### src/rtl/unlock_seq.sv
// Magic-key unlock sequencer: PREFIX0, PREFIX1, personality magic, SUFFIX, then one committed config write.
// Optional consecutive-failure lockout is built when UNLOCK_SEQ_LOCKOUT_EN is defined.
module unlock_seq #(
  parameter int unsigned          WIDTH    = 8,
  parameter int unsigned          NUM_ID   = 2,
  parameter int unsigned          IDX_W    = 4,
  parameter logic [WIDTH-1:0]     PREFIX0  = 'h55,
  parameter logic [WIDTH-1:0]     PREFIX1  = 'hAA,
  parameter logic [WIDTH-1:0]     SUFFIX   = 'h01,
  parameter int unsigned          TIMEOUT  = 16,
  parameter int unsigned          MAX_FAIL = 3
) (
  input  logic                    clock,
  input  logic                    reset,
  input  logic                    strobe,
  input  logic                    abort,
  input  logic [WIDTH-1:0]        data,
  input  logic [NUM_ID*WIDTH-1:0] magic,
  output logic [2:0]              state,
  output logic                    armed,
  output logic                    commit,
  output logic [IDX_W-1:0]        commit_id,
  output logic [WIDTH-1:0]        commit_data,
  output logic                    timeout,
  output logic                    fail,
  output logic                    locked
);

  typedef enum logic [2:0] {
    S_IDLE  = 3'd0,
    S_P0    = 3'd1,
    S_P1    = 3'd2,
    S_ID    = 3'd3,
    S_ARMED = 3'd4
  } state_t;

  localparam int unsigned TMR_W = (TIMEOUT > 1) ? $clog2(TIMEOUT) : 1;
  localparam logic [TMR_W-1:0] TMR_LAST =
    TMR_W'((TIMEOUT == 0) ? 0 : TIMEOUT - 1);

  state_t             state_q, state_d;
  logic [TMR_W-1:0]   timer_q, timer_d;
  logic [IDX_W-1:0]   id_q, id_d;
  logic               armed_q, armed_d;
  logic               commit_q, commit_d;
  logic [IDX_W-1:0]   commit_id_q, commit_id_d;
  logic [WIDTH-1:0]   commit_data_q, commit_data_d;
  logic               timeout_q, timeout_d;
  logic               fail_q, fail_d;
  logic               lock_now;

  logic               hit;
  logic [IDX_W-1:0]   hit_idx;
  logic               is_p0;
  state_t             miss_st;

  // Scan from the top down so the lowest matching personality is left standing.
  always_comb begin
    hit     = 1'b0;
    hit_idx = '0;
    for (int i = NUM_ID - 1; i >= 0; i--) begin
      if (data == magic[i*WIDTH +: WIDTH]) begin
        hit     = 1'b1;
        hit_idx = IDX_W'(i);
      end
    end
  end

  assign is_p0   = (data == PREFIX0);
  assign miss_st = is_p0 ? S_P0 : S_IDLE;

`ifdef UNLOCK_SEQ_LOCKOUT_EN
  localparam int unsigned CNT_W = $clog2(MAX_FAIL + 1);

  logic [CNT_W-1:0] fail_cnt_q, fail_cnt_d;
  logic             locked_q, locked_d;

  assign lock_now = locked_q;
`else
  assign lock_now = 1'b0;
`endif

  always_comb begin
    state_d       = state_q;
    timer_d       = timer_q;
    id_d          = id_q;
    commit_d      = 1'b0;
    commit_id_d   = commit_id_q;
    commit_data_d = commit_data_q;
    timeout_d     = 1'b0;
    fail_d        = 1'b0;

    if (lock_now) begin
      state_d = S_IDLE;
      timer_d = '0;
    end else if (abort) begin
      state_d = S_IDLE;
      timer_d = '0;
    end else if (strobe) begin
      timer_d = '0;
      case (state_q)
        S_IDLE: begin
          if (is_p0) state_d = S_P0;
        end
        S_P0: begin
          if (data == PREFIX1) begin
            state_d = S_P1;
          end else begin
            fail_d  = 1'b1;
            state_d = miss_st;
          end
        end
        S_P1: begin
          if (hit) begin
            state_d = S_ID;
            id_d    = hit_idx;
          end else begin
            fail_d  = 1'b1;
            state_d = miss_st;
          end
        end
        S_ID: begin
          if (data == SUFFIX) begin
            state_d = S_ARMED;
          end else begin
            fail_d  = 1'b1;
            state_d = miss_st;
          end
        end
        S_ARMED: begin
          state_d       = S_IDLE;
          commit_d      = 1'b1;
          commit_id_d   = id_q;
          commit_data_d = data;
        end
        default: state_d = S_IDLE;
      endcase
    end else begin
      case (state_q)
        S_IDLE: timer_d = '0;
        S_P0, S_P1, S_ID, S_ARMED: begin
          if (TIMEOUT != 0 && timer_q == TMR_LAST) begin
            state_d   = S_IDLE;
            timer_d   = '0;
            timeout_d = 1'b1;
          end else begin
            timer_d = timer_q + 1'b1;
          end
        end
        default: begin
          state_d = S_IDLE;
          timer_d = '0;
        end
      endcase
    end

`ifdef UNLOCK_SEQ_LOCKOUT_EN
    fail_cnt_d = fail_cnt_q;
    locked_d   = locked_q;
    if (commit_d) begin
      fail_cnt_d = '0;
    end else if (fail_d) begin
      fail_cnt_d = fail_cnt_q + 1'b1;
    end
    if (!locked_q && fail_cnt_d >= CNT_W'(MAX_FAIL)) begin
      locked_d = 1'b1;
      state_d  = S_IDLE;
      timer_d  = '0;
    end
`endif

    armed_d = (state_d == S_ARMED);
  end

  always_ff @(posedge clock or posedge reset) begin
    if (reset) begin
      state_q       <= S_IDLE;
      timer_q       <= '0;
      id_q          <= '0;
      armed_q       <= 1'b0;
      commit_q      <= 1'b0;
      commit_id_q   <= '0;
      commit_data_q <= '0;
      timeout_q     <= 1'b0;
      fail_q        <= 1'b0;
    end else begin
      state_q       <= state_d;
      timer_q       <= timer_d;
      id_q          <= id_d;
      armed_q       <= armed_d;
      commit_q      <= commit_d;
      commit_id_q   <= commit_id_d;
      commit_data_q <= commit_data_d;
      timeout_q     <= timeout_d;
      fail_q        <= fail_d;
    end
  end

`ifdef UNLOCK_SEQ_LOCKOUT_EN
  always_ff @(posedge clock or posedge reset) begin
    if (reset) begin
      fail_cnt_q <= '0;
      locked_q   <= 1'b0;
    end else begin
      fail_cnt_q <= fail_cnt_d;
      locked_q   <= locked_d;
    end
  end

  assign locked = locked_q;
`else
  assign locked = 1'b0;
`endif

  assign state       = state_q;
  assign armed       = armed_q;
  assign commit      = commit_q;
  assign commit_id   = commit_id_q;
  assign commit_data = commit_data_q;
  assign timeout     = timeout_q;
  assign fail        = fail_q;

endmodule

### config.mk
export PLATFORM = asap7
export DESIGN_NAME = unlock_seq
export DESIGN_NICKNAME = d
export VERILOG_FILES = /design/src/rtl/unlock_seq.sv
export SDC_FILE = /design/constraint.sdc
export NUM_CORES = 1
export LEC_CHECK = 0
export ABC_CLOCK_PERIOD_IN_PS = 484
export BUFFER_PORTS_ARGS = -buffer_cell BUFx2_ASAP7_75t_R
export CAP_MARGIN = 10
export CORE_MARGIN = 2
export CORE_UTILIZATION = 55
export CORNER = BC
export DETAILED_ROUTE_END_ITERATION = 8
export PLACE_DENSITY_LB_ADDON = 0.25
export SLEW_MARGIN = 20
export SYNTH_ARGS = -nofsm -noshare
export SYNTH_HDL_FRONTEND = slang
export SYNTH_SLANG_ARGS = --single-unit
### constraint.sdc
# times in ps, capacitances in fF
create_clock -name clock -period 484 [get_ports clock]
set_clock_uncertainty 15 [all_clocks]
set_input_delay 24.2 -clock clock [delete_from_list [all_inputs] [get_ports clock]]
set_output_delay 24.2 -clock clock [all_outputs]
set_load 1 [all_outputs]
# Word-level counts from Yosys, hierarchy flattened
# Cells that the tools add are included.
# Widths: inputs -> output; s select.
# op_classes
addsub	1
eq_ne	11
mux	31
bitwise	1
n_reduce_logical	4
# ops
op	n
$mux 4	5
$eq 8x8->1	2
$mux 1	16
$mux 3	5
$pmux 3 s4	1
$eq 8x1->1 const B	1
$eq 8x7->1 const B	1
$eq 8x8->1 const B	1
$eq 3x2->1 const B	2
$eq 3x3->1 const B	2
$pmux 3 s2	1
$add 4x1->4 const B	1
$eq 4x4->1 const B	1
$mux 2	2
$reduce_and 4->1	1
$reduce_or 4->1	1
$eq 3x1->1 const B	1
$logic_not 3->1	1
$pmux 1 s3	1
$reduce_and 3->1	1
$not 1->1	1
# totals
regBits	27
in_bits	28
out_inout_bits	20
wordCells	57

# Logic depth before layout (Yosys ltp)
# Gate-level depths: netlist of run 1.
# logic_depth
depth_word	8
ltp_mapped	5
mapped_depth_nobuf	5

# Worst setup path before layout of run 1
# No wires, ideal clock.
# synth_path
kind	register to register
from	register state_q[1], in the netlist state[1]
to	register commit_data_q[0], in the netlist commit_data[0]
setup_ps	14.6
arrival_ps	157.2
t_required_ps	454.4
path_slack_ps	297.1
path_stages_with_launch	6
path_buffers	1
period_less_slack_ps	186.9
path_cell_list	DFFASRHQNx1 -> NAND2x1 -> OR4x1 -> INVx1 -> BUFx3 -> OA21x2
# synth_between
elab_chain_cells	2
# synth_lines
item	line_no	rtl
start: declaration	41	state_t state_q, state_d;
start signal: assignment	187	state_q <= state_d;
$eq 3x3->1	101	case (state_q)
$reduce_and 3->1 (no source line)	--	
end signal: assignment	193	commit_data_q <= commit_data_d;
end: declaration	47	logic [WIDTH-1:0] commit_data_q, commit_data_d;
# Every way passes these cells.
# A chain may end at the register's enable or synchronous reset.

# Final worst setup path of run 1
# layout_path
from	register state_q[1], in the netlist state[1]
to	register commit_data_q[3], in the netlist commit_data[3]
# Same word-level chain as after synthesis.

==> results of run 1 <==
## kinds of logic after synthesis
| group | after synthesis |
|---|---|
| and+or+nand+nor | 45 |
| buffers and inverters | 29 |
| DFF | 20 |
| AOI/OAI and AO/OA | 19 |
| xor gates and xnor gates | 18 |
| other | 2 |
## synth_stat cells, drive strengths merged
master / count / area [um^2]
AND3: 10 / 0.875
OR4: 7 / 0.714
NAND2: 6 / 0.525
OA21: 9 / 0.919
NAND3: 1 / 0.160
OR2: 8 / 0.729
XNOR2: 17 / 2.73
BUF: 6 / 0.452
AO221: 1 / 0.146
OA211: 2 / 0.233
AND2: 4 / 0.350
AND4: 4 / 0.408
XOR2: 1 / 0.160
INV: 23 / 1.01
NOR2: 2 / 0.175
AO22: 1 / 0.146
DFFASRHQN: 20 / 7.58
OR5: 1 / 0.117
AO21: 2 / 0.175
OAI21: 3 / 0.350
OR3: 2 / 0.175
TIEHI: 1 / 0.0437
TIELO: 1 / 0.0437
AOI21: 1 / 0.117
## through the flow
| stage | instance area [um^2] | utilization | hold slack [ps] | total power, mW |
|---|---|---|---|---|
| 2_1_floorplan | 19.3 | - | 14.3 | 0.0588 |
| 3_3_place_gp | 23.1 | 0.756 | 26.2 | 0.0682 |
| 3_5_place_dp | 23.1 | 0.756 | 27.3 | 0.0686 |
| 4_1_cts | 23.7 | 0.773 | 1.37 | 0.104 |
| 5_1_grt | 23.7 | 0.773 | 2.86 | 0.108 |
| 6_report | 23.7 | 0.773 | 0.587 | 0.104 |
## worst max-delay path: cells and delay by family (launching register included)
kind	cells	cell delay, ps
buffers and inverters	1	37
AO/OA/AOI/OAI	1	25
flip-flops	1	56
AND/OR/NAND/NOR	2	59
## per-layer routing
metal / part of all wire / vias up / global-route usage
M1: - / 535 / -
M2: 0.34 / 689 / 0.104
M3: 0.45 / 109 / 0.0940
M4: 0.16 / 21 / 0.0298
M5: 0.051 / 0 / 0.0192
M6: 0 / 0 / 0
M7: 0 / - / 0
## cell type report
cell class / instances / area, um^2
clock buffer: 4 / 0.394
fill: 154 / 6.94
inverter: 23 / 1.01
multi-input combinational: 82 / 9.20
sequential: 20 / 7.58
tap: 40 / 1.17
tie: 24 / 1.05
timing repair buffer: 45 / 3.28
## path summary, 6_finish.rpt
check / from / end / cells past startpoint
setup reg to reg: state[1] / commit_data[3] / 4
hold reg to reg: id_q[0] / id_q[0] / 1
setup / recovery: state[1] / commit_data[3] / 4
max in group asynchronous: reset / armed / 2
min in group clock: data[4] / commit_data[4] / 3
hold / removal: reset / commit_data[5] / 2
## power by group
part	leakage, nW	switching [mW]	internal (mW)
sequential	2.10	0.000469	0.0399
clock	0.283	0.0185	0.0177
combinational	10.2	0.0121	0.0152
total	12.6	0.0311	0.0729
==> impl_metrics.csv, run 1 <==
group,metric,value,unit
setup_path,crit_required,490,ps
setup_path,path_class,"reg -> reg",
sta,maxSlewHeadroom,0.632,
floorplan,io_pins,48,
sta,worstMarginPinSlew,118,ps
clock_network,cts_sinks,20,
floorplan,start_util,0.599,
sta,finalCritPeriodShare,0.427,
logic_synthesis,synthSimpleGateAreaFrac,0.231,
finish,final_cells,238,
sta,tns,0,ps
setup_path,crit_path_end_kind,"flip-flop",
routing,postRouteAntennaNets,0,
sta,fin_crit,207,ps
power,peakVddDrop,0.00275,V
floorplan,fp.dieW,9.77,um
sta,slew_violations,0,
floorplan,core_area,30.6,um^2
sta,fin_ws,277,ps
sta,fmax,4840,MHz
floorplan,rows,20,
logic_synthesis,ys_warn_count,1,
status,outcome,"finished clean",
logic_synthesis,ys_seq_area_frac,0.414,
clock_network,postCtsResizedCells,0,
clock_network,clk_latency,33,ps
finish,syn_to_final_growth,29.2,%
clock_network,cts_root_buf,"BUFx2",
logic_synthesis,synth_cell_types,26,
sta,setup_violations,0,
sta,hold_violations,0,
clock_network,clk_path_buf_depth,2,
global_routing,grt_start_max_net_pins,21,
logic_synthesis,syn_inst,133,
floorplan,die-area,95.5,um^2
clock_network,tritoncts,"done",
min_path,min_path_type,"in -> async",
clock_network,clk_pin_slew_worst_paths,24,ps
setup_path,critical_path_arrival,213,ps
sta,grt_setup_unrepaired,"false",
routing,wirelength,394,um
finish,largest_register_ffs,8,
routing,drtIter0Drc,47,
finish,mostFrequentLayoutCells,"48 x BUFx2, 23 x INVx1, 20 x DFFASRHQNx1, 20 x TIEHIx1, 17 x XNOR2x2",
clock_network,cts_hold_buf,2,
setup_path,worstPathMaxFanout,11,
routing,wl_per_cell,1.66,um
power,leakage,12.6,nW
finish,final_net_count,227,
finish,layout_commonest_cell,"BUFx2",
logic_synthesis,netlist_area,18.3,um^2
routing,drc,0,
clock_network,h-tree-depth,1,
routing,wl_m3,178,um
place,post-dp-hpwl,342,um
global_routing,grt_pass1_wl,635,um
routing,firstDrtPassIters,3,
logic_synthesis,synth_compound_area_frac,0.114,
logic_synthesis,synth_xor_area_frac,0.158,
logic_synthesis,synth_comb_area_leader,"simple AND/OR/NAND/NOR gates",
place,portBuffers,43,
finish,drive_gt1_frac,0.460,
global_routing,overflow,0,
place,dpl.cell_count,232,
finish,diodes,0,
place,preCtsSetupSlack,281,ps
routing,via_count,1354,
clock_network,numCtsBuffers,3,
setup_path,critPathSlowestCell,"DFFASRHQNx1",
routing,vias_per_cell,5.69,
logic_synthesis,ys_seq_elements,20,
setup_path,cp-start-kind,"flip-flop",
clock_network,postCtsSetupBuffers,0,
global_routing,grt_use_total,0.0502,
routing,m4WireLength,62,um
logic_synthesis,synthAdderAreaFrac,0,
global_routing,grt_pass1_vias,1280,
routing,wl_m2,132,um
floorplan,die_h,9.77,um
setup_path,ff2ff_setup_slack,277,ps
logic_synthesis,avgSynthCellArea,0.138,um^2
setup_path,cpPeakStageDelay,56,ps
job,drv_cap,0,
place,gp_congestion,0.535,
setup_path,crit_chain,"NAND2x1, OR4x1, INVx1, OA21x2",
power,power_density,4390,nW/um^2
Power figures use the tool's default switching activity.
==> run 2: changes to the inputs <==
--- a/config.mk
+++ b/config.mk
@@ -5,11 +5,11 @@
 export SDC_FILE = /design/constraint.sdc
 export NUM_CORES = 1
 export LEC_CHECK = 0
-export ABC_CLOCK_PERIOD_IN_PS = 484
+export ABC_CLOCK_PERIOD_IN_PS = 170
 export BUFFER_PORTS_ARGS = -buffer_cell BUFx2_ASAP7_75t_R
 export CAP_MARGIN = 10
 export CORE_MARGIN = 2
-export CORE_UTILIZATION = 55
+export CORE_UTILIZATION = 46
 export CORNER = BC
 export DETAILED_ROUTE_END_ITERATION = 8
 export PLACE_DENSITY_LB_ADDON = 0.25
==> constraint.sdc (replaced) <==
# times in ps, capacitances in fF
create_clock -name clock -period 170 [get_ports clock]
set_clock_uncertainty 15 [all_clocks]
set_input_delay 8.5 -clock clock [delete_from_list [all_inputs] [get_ports clock]]
set_output_delay 8.5 -clock clock [all_outputs]
set_load 1 [all_outputs]
==> impl_metrics.csv, run 2 (synthesized netlist as in run 1, its figures left out) <==
group,metric,value,unit
status,outcome,"complete, but fails checks",
status,violations,"negative setup slack",
power,leakage,16.3,nW
clock_network,numCtsBuffers,3,
place,gp_congestion,0.511,
routing,firstDrtPassIters,3,
setup_path,cp-start-kind,"flip-flop",
place,dpl.cell_count,246,
sta,fin_crit,177,ps
setup_path,worstPathMaxFanout,5,
routing,wl_per_cell,1.61,um
finish,layout_commonest_cell,"BUFx2",
floorplan,start_util,0.497,
sta,maxSlewHeadroom,0.626,
clock_network,clk_pin_slew_worst_paths,25,ps
clock_network,cts_root_buf,"BUFx2",
routing,postRouteAntennaNets,0,
clock_network,clk_latency,34,ps
sta,slew_violations,0,
global_routing,grt_start_max_net_pins,21,
finish,drive_gt1_frac,0.558,
floorplan,core_area,36.9,um^2
power,finalPower,0.286,mW
finish,fin_util,0.729,
floorplan,die-area,106,um^2
floorplan,rows,22,
min_path,min_path_type,"in -> reg",
finish,mostFrequentLayoutCells,"64 x BUFx2, 22 x INVx1, 20 x DFFASRHQNx1, 20 x TIEHIx1, 17 x XNOR2x2",
global_routing,grt_pass1_wl,717,um
finish,final_net_count,260,
routing,drtIter0Drc,34,
floorplan,fp.dieW,10.3,um
clock_network,tritoncts,"done",
sta,finalCritPeriodShare,1.04,
power,power_density,10600,nW/um^2
floorplan,io_pins,48,
place,post-dp-hpwl,359,um
finish,largest_register_ffs,8,
sta,worstMarginPinSlew,120,ps
setup_path,crit_required,179,ps
clock_network,clk_path_buf_depth,2,
sta,fmax,5670,MHz
setup_path,crit_chain,"NAND2x1, BUFx3, XNOR2x2, AND3x4, AND3x1",
sta,grt_setup_unrepaired,"true",
global_routing,grt_pass1_vias,1491,
sta,setup_violations,16,
finish,diodes,0,
routing,drc,0,
sta,fin_ws,-6.50,ps
routing,vias_per_cell,5.53,
global_routing,overflow,0,
finish,syn_to_final_growth,46.7,%
setup_path,ff2ff_setup_slack,-7,ps
global_routing,grt_use_total,0.0508,
setup_path,critPathSlowestCell,"DFFASRHQNx1",
setup_path,critical_path_arrival,185,ps
clock_network,cts_sinks,20,
finish,multi_input_area,9.46,um^2
finish,n_fill_cell,190,
setup_path,cpPeakStageDelay,58,ps
floorplan,die_h,10.3,um
finish,final_cells,275,
setup_path,crit_path_end_kind,"flip-flop",
setup_path,path_class,"reg -> reg",
place,portBuffers,43,
sta,hold_violations,0,
routing,via_count,1522,
routing,wirelength,443,um
clock_network,h-tree-depth,1,
finish,regArea,7.58,um^2
job,drv_cap,0,
power,peakVddDrop,0.00492,V
[run 2: cell types whose count changed in the layout (fill, tap and decap cells not counted)]
cell,change
BUFx8,-1
OR4x1,-1
INVx3,+1
INVx4,+1
AND3x2,+1
BUFx2,+16
INVx1,-1
OR4x2,+1
AND3x1,-3
BUFx3,+13
AND3x4,+2
BUFx6f,+4
[run 2: area by class of cell]
class | instances | share of cell area
multi-input combinational | 82 | 0.352
inverter | 23 | 0.0390
clock inverter | 1 | 0.00271
tie | 24 | 0.0390
tap | 44 | 0.0477
sequential | 20 | 0.282
timing repair buffer | 78 | 0.229
clock buffer | 3 | 0.00813
[run 2: worst paths after layout]
kind | cells past startpoint | to | start
max in group asynchronous | 4 | state[0] | reset
worst min register to register | 1 | id_q[0] | id_q[0]
min in group asynchronous | 4 | commit_data[5] | reset
worst min-delay path | 4 | state[0] | strobe
worst max-delay path | 5 | timer_q[3] | state[1]
worst max register to register | 5 | timer_q[3] | state[1]
[run 2: worst max-delay path: cells and delay by family (launching register included)]
kind	cells	cell delay [ps]
buffers and inverters	1	16
flip-flops	1	58
XOR/XNOR	1	20
AND/OR/NAND/NOR	3	56
[run 2: what timing repair did]
| action | 4_1_cts | 5_1_grt |
|---|---|---|
| endpoints found under the setup margin | 16 | 18 |
| hold endpoints to repair | 33 | 0 |
| cloned | 0 | 0 |
| resized for setup | 9 | 3 |
| pin swaps | 3 | 7 |
| setup buffers | 5 | 2 |
| hold buffers | 19 | 0 |
[run 2: per-stage QoR]
step | area [um^2] | hold slack, ps | TNS [ps] | setup slack (ps)
after global placement | 24.2 | 16.3 | -0.0684 | -0.0684
after CTS | 26.6 | 0.0612 | -48.9 | -5.22
final | 26.9 | 0.910 | -76.6 | -6.50
after global routing | 26.9 | 0.583 | -110 | -8.87
after floorplan | 19.4 | -1.45 | -45.8 | -5.09
after detailed placement | 24.2 | 16.3 | -22.8 | -3.59
[run 2: layer usage]
layer | wire, um | share of wire | up-vias | global-route usage
M1 | - | - | 601 | -
M6 | 0 | 0 | 0 | 0
M2 | 148 | 0.33 | 791 | 0.0929
M5 | 17 | 0.038 | 0 | 0.0206
M7 | 0 | 0 | - | 0
M4 | 59 | 0.13 | 20 | 0.0275
M3 | 217 | 0.49 | 110 | 0.106
[run 2: power by group]
group / leakage (nW) / internal, mW / switching (mW) / total, mW
Clock: 0.179 / 0.0274 / 0.0563 / 0.0837
Combinational: 14.0 / 0.0502 / 0.0371 / 0.0873
Sequential: 2.10 / 0.114 / 0.00133 / 0.115
Total: 16.3 / 0.191 / 0.0947 / 0.286
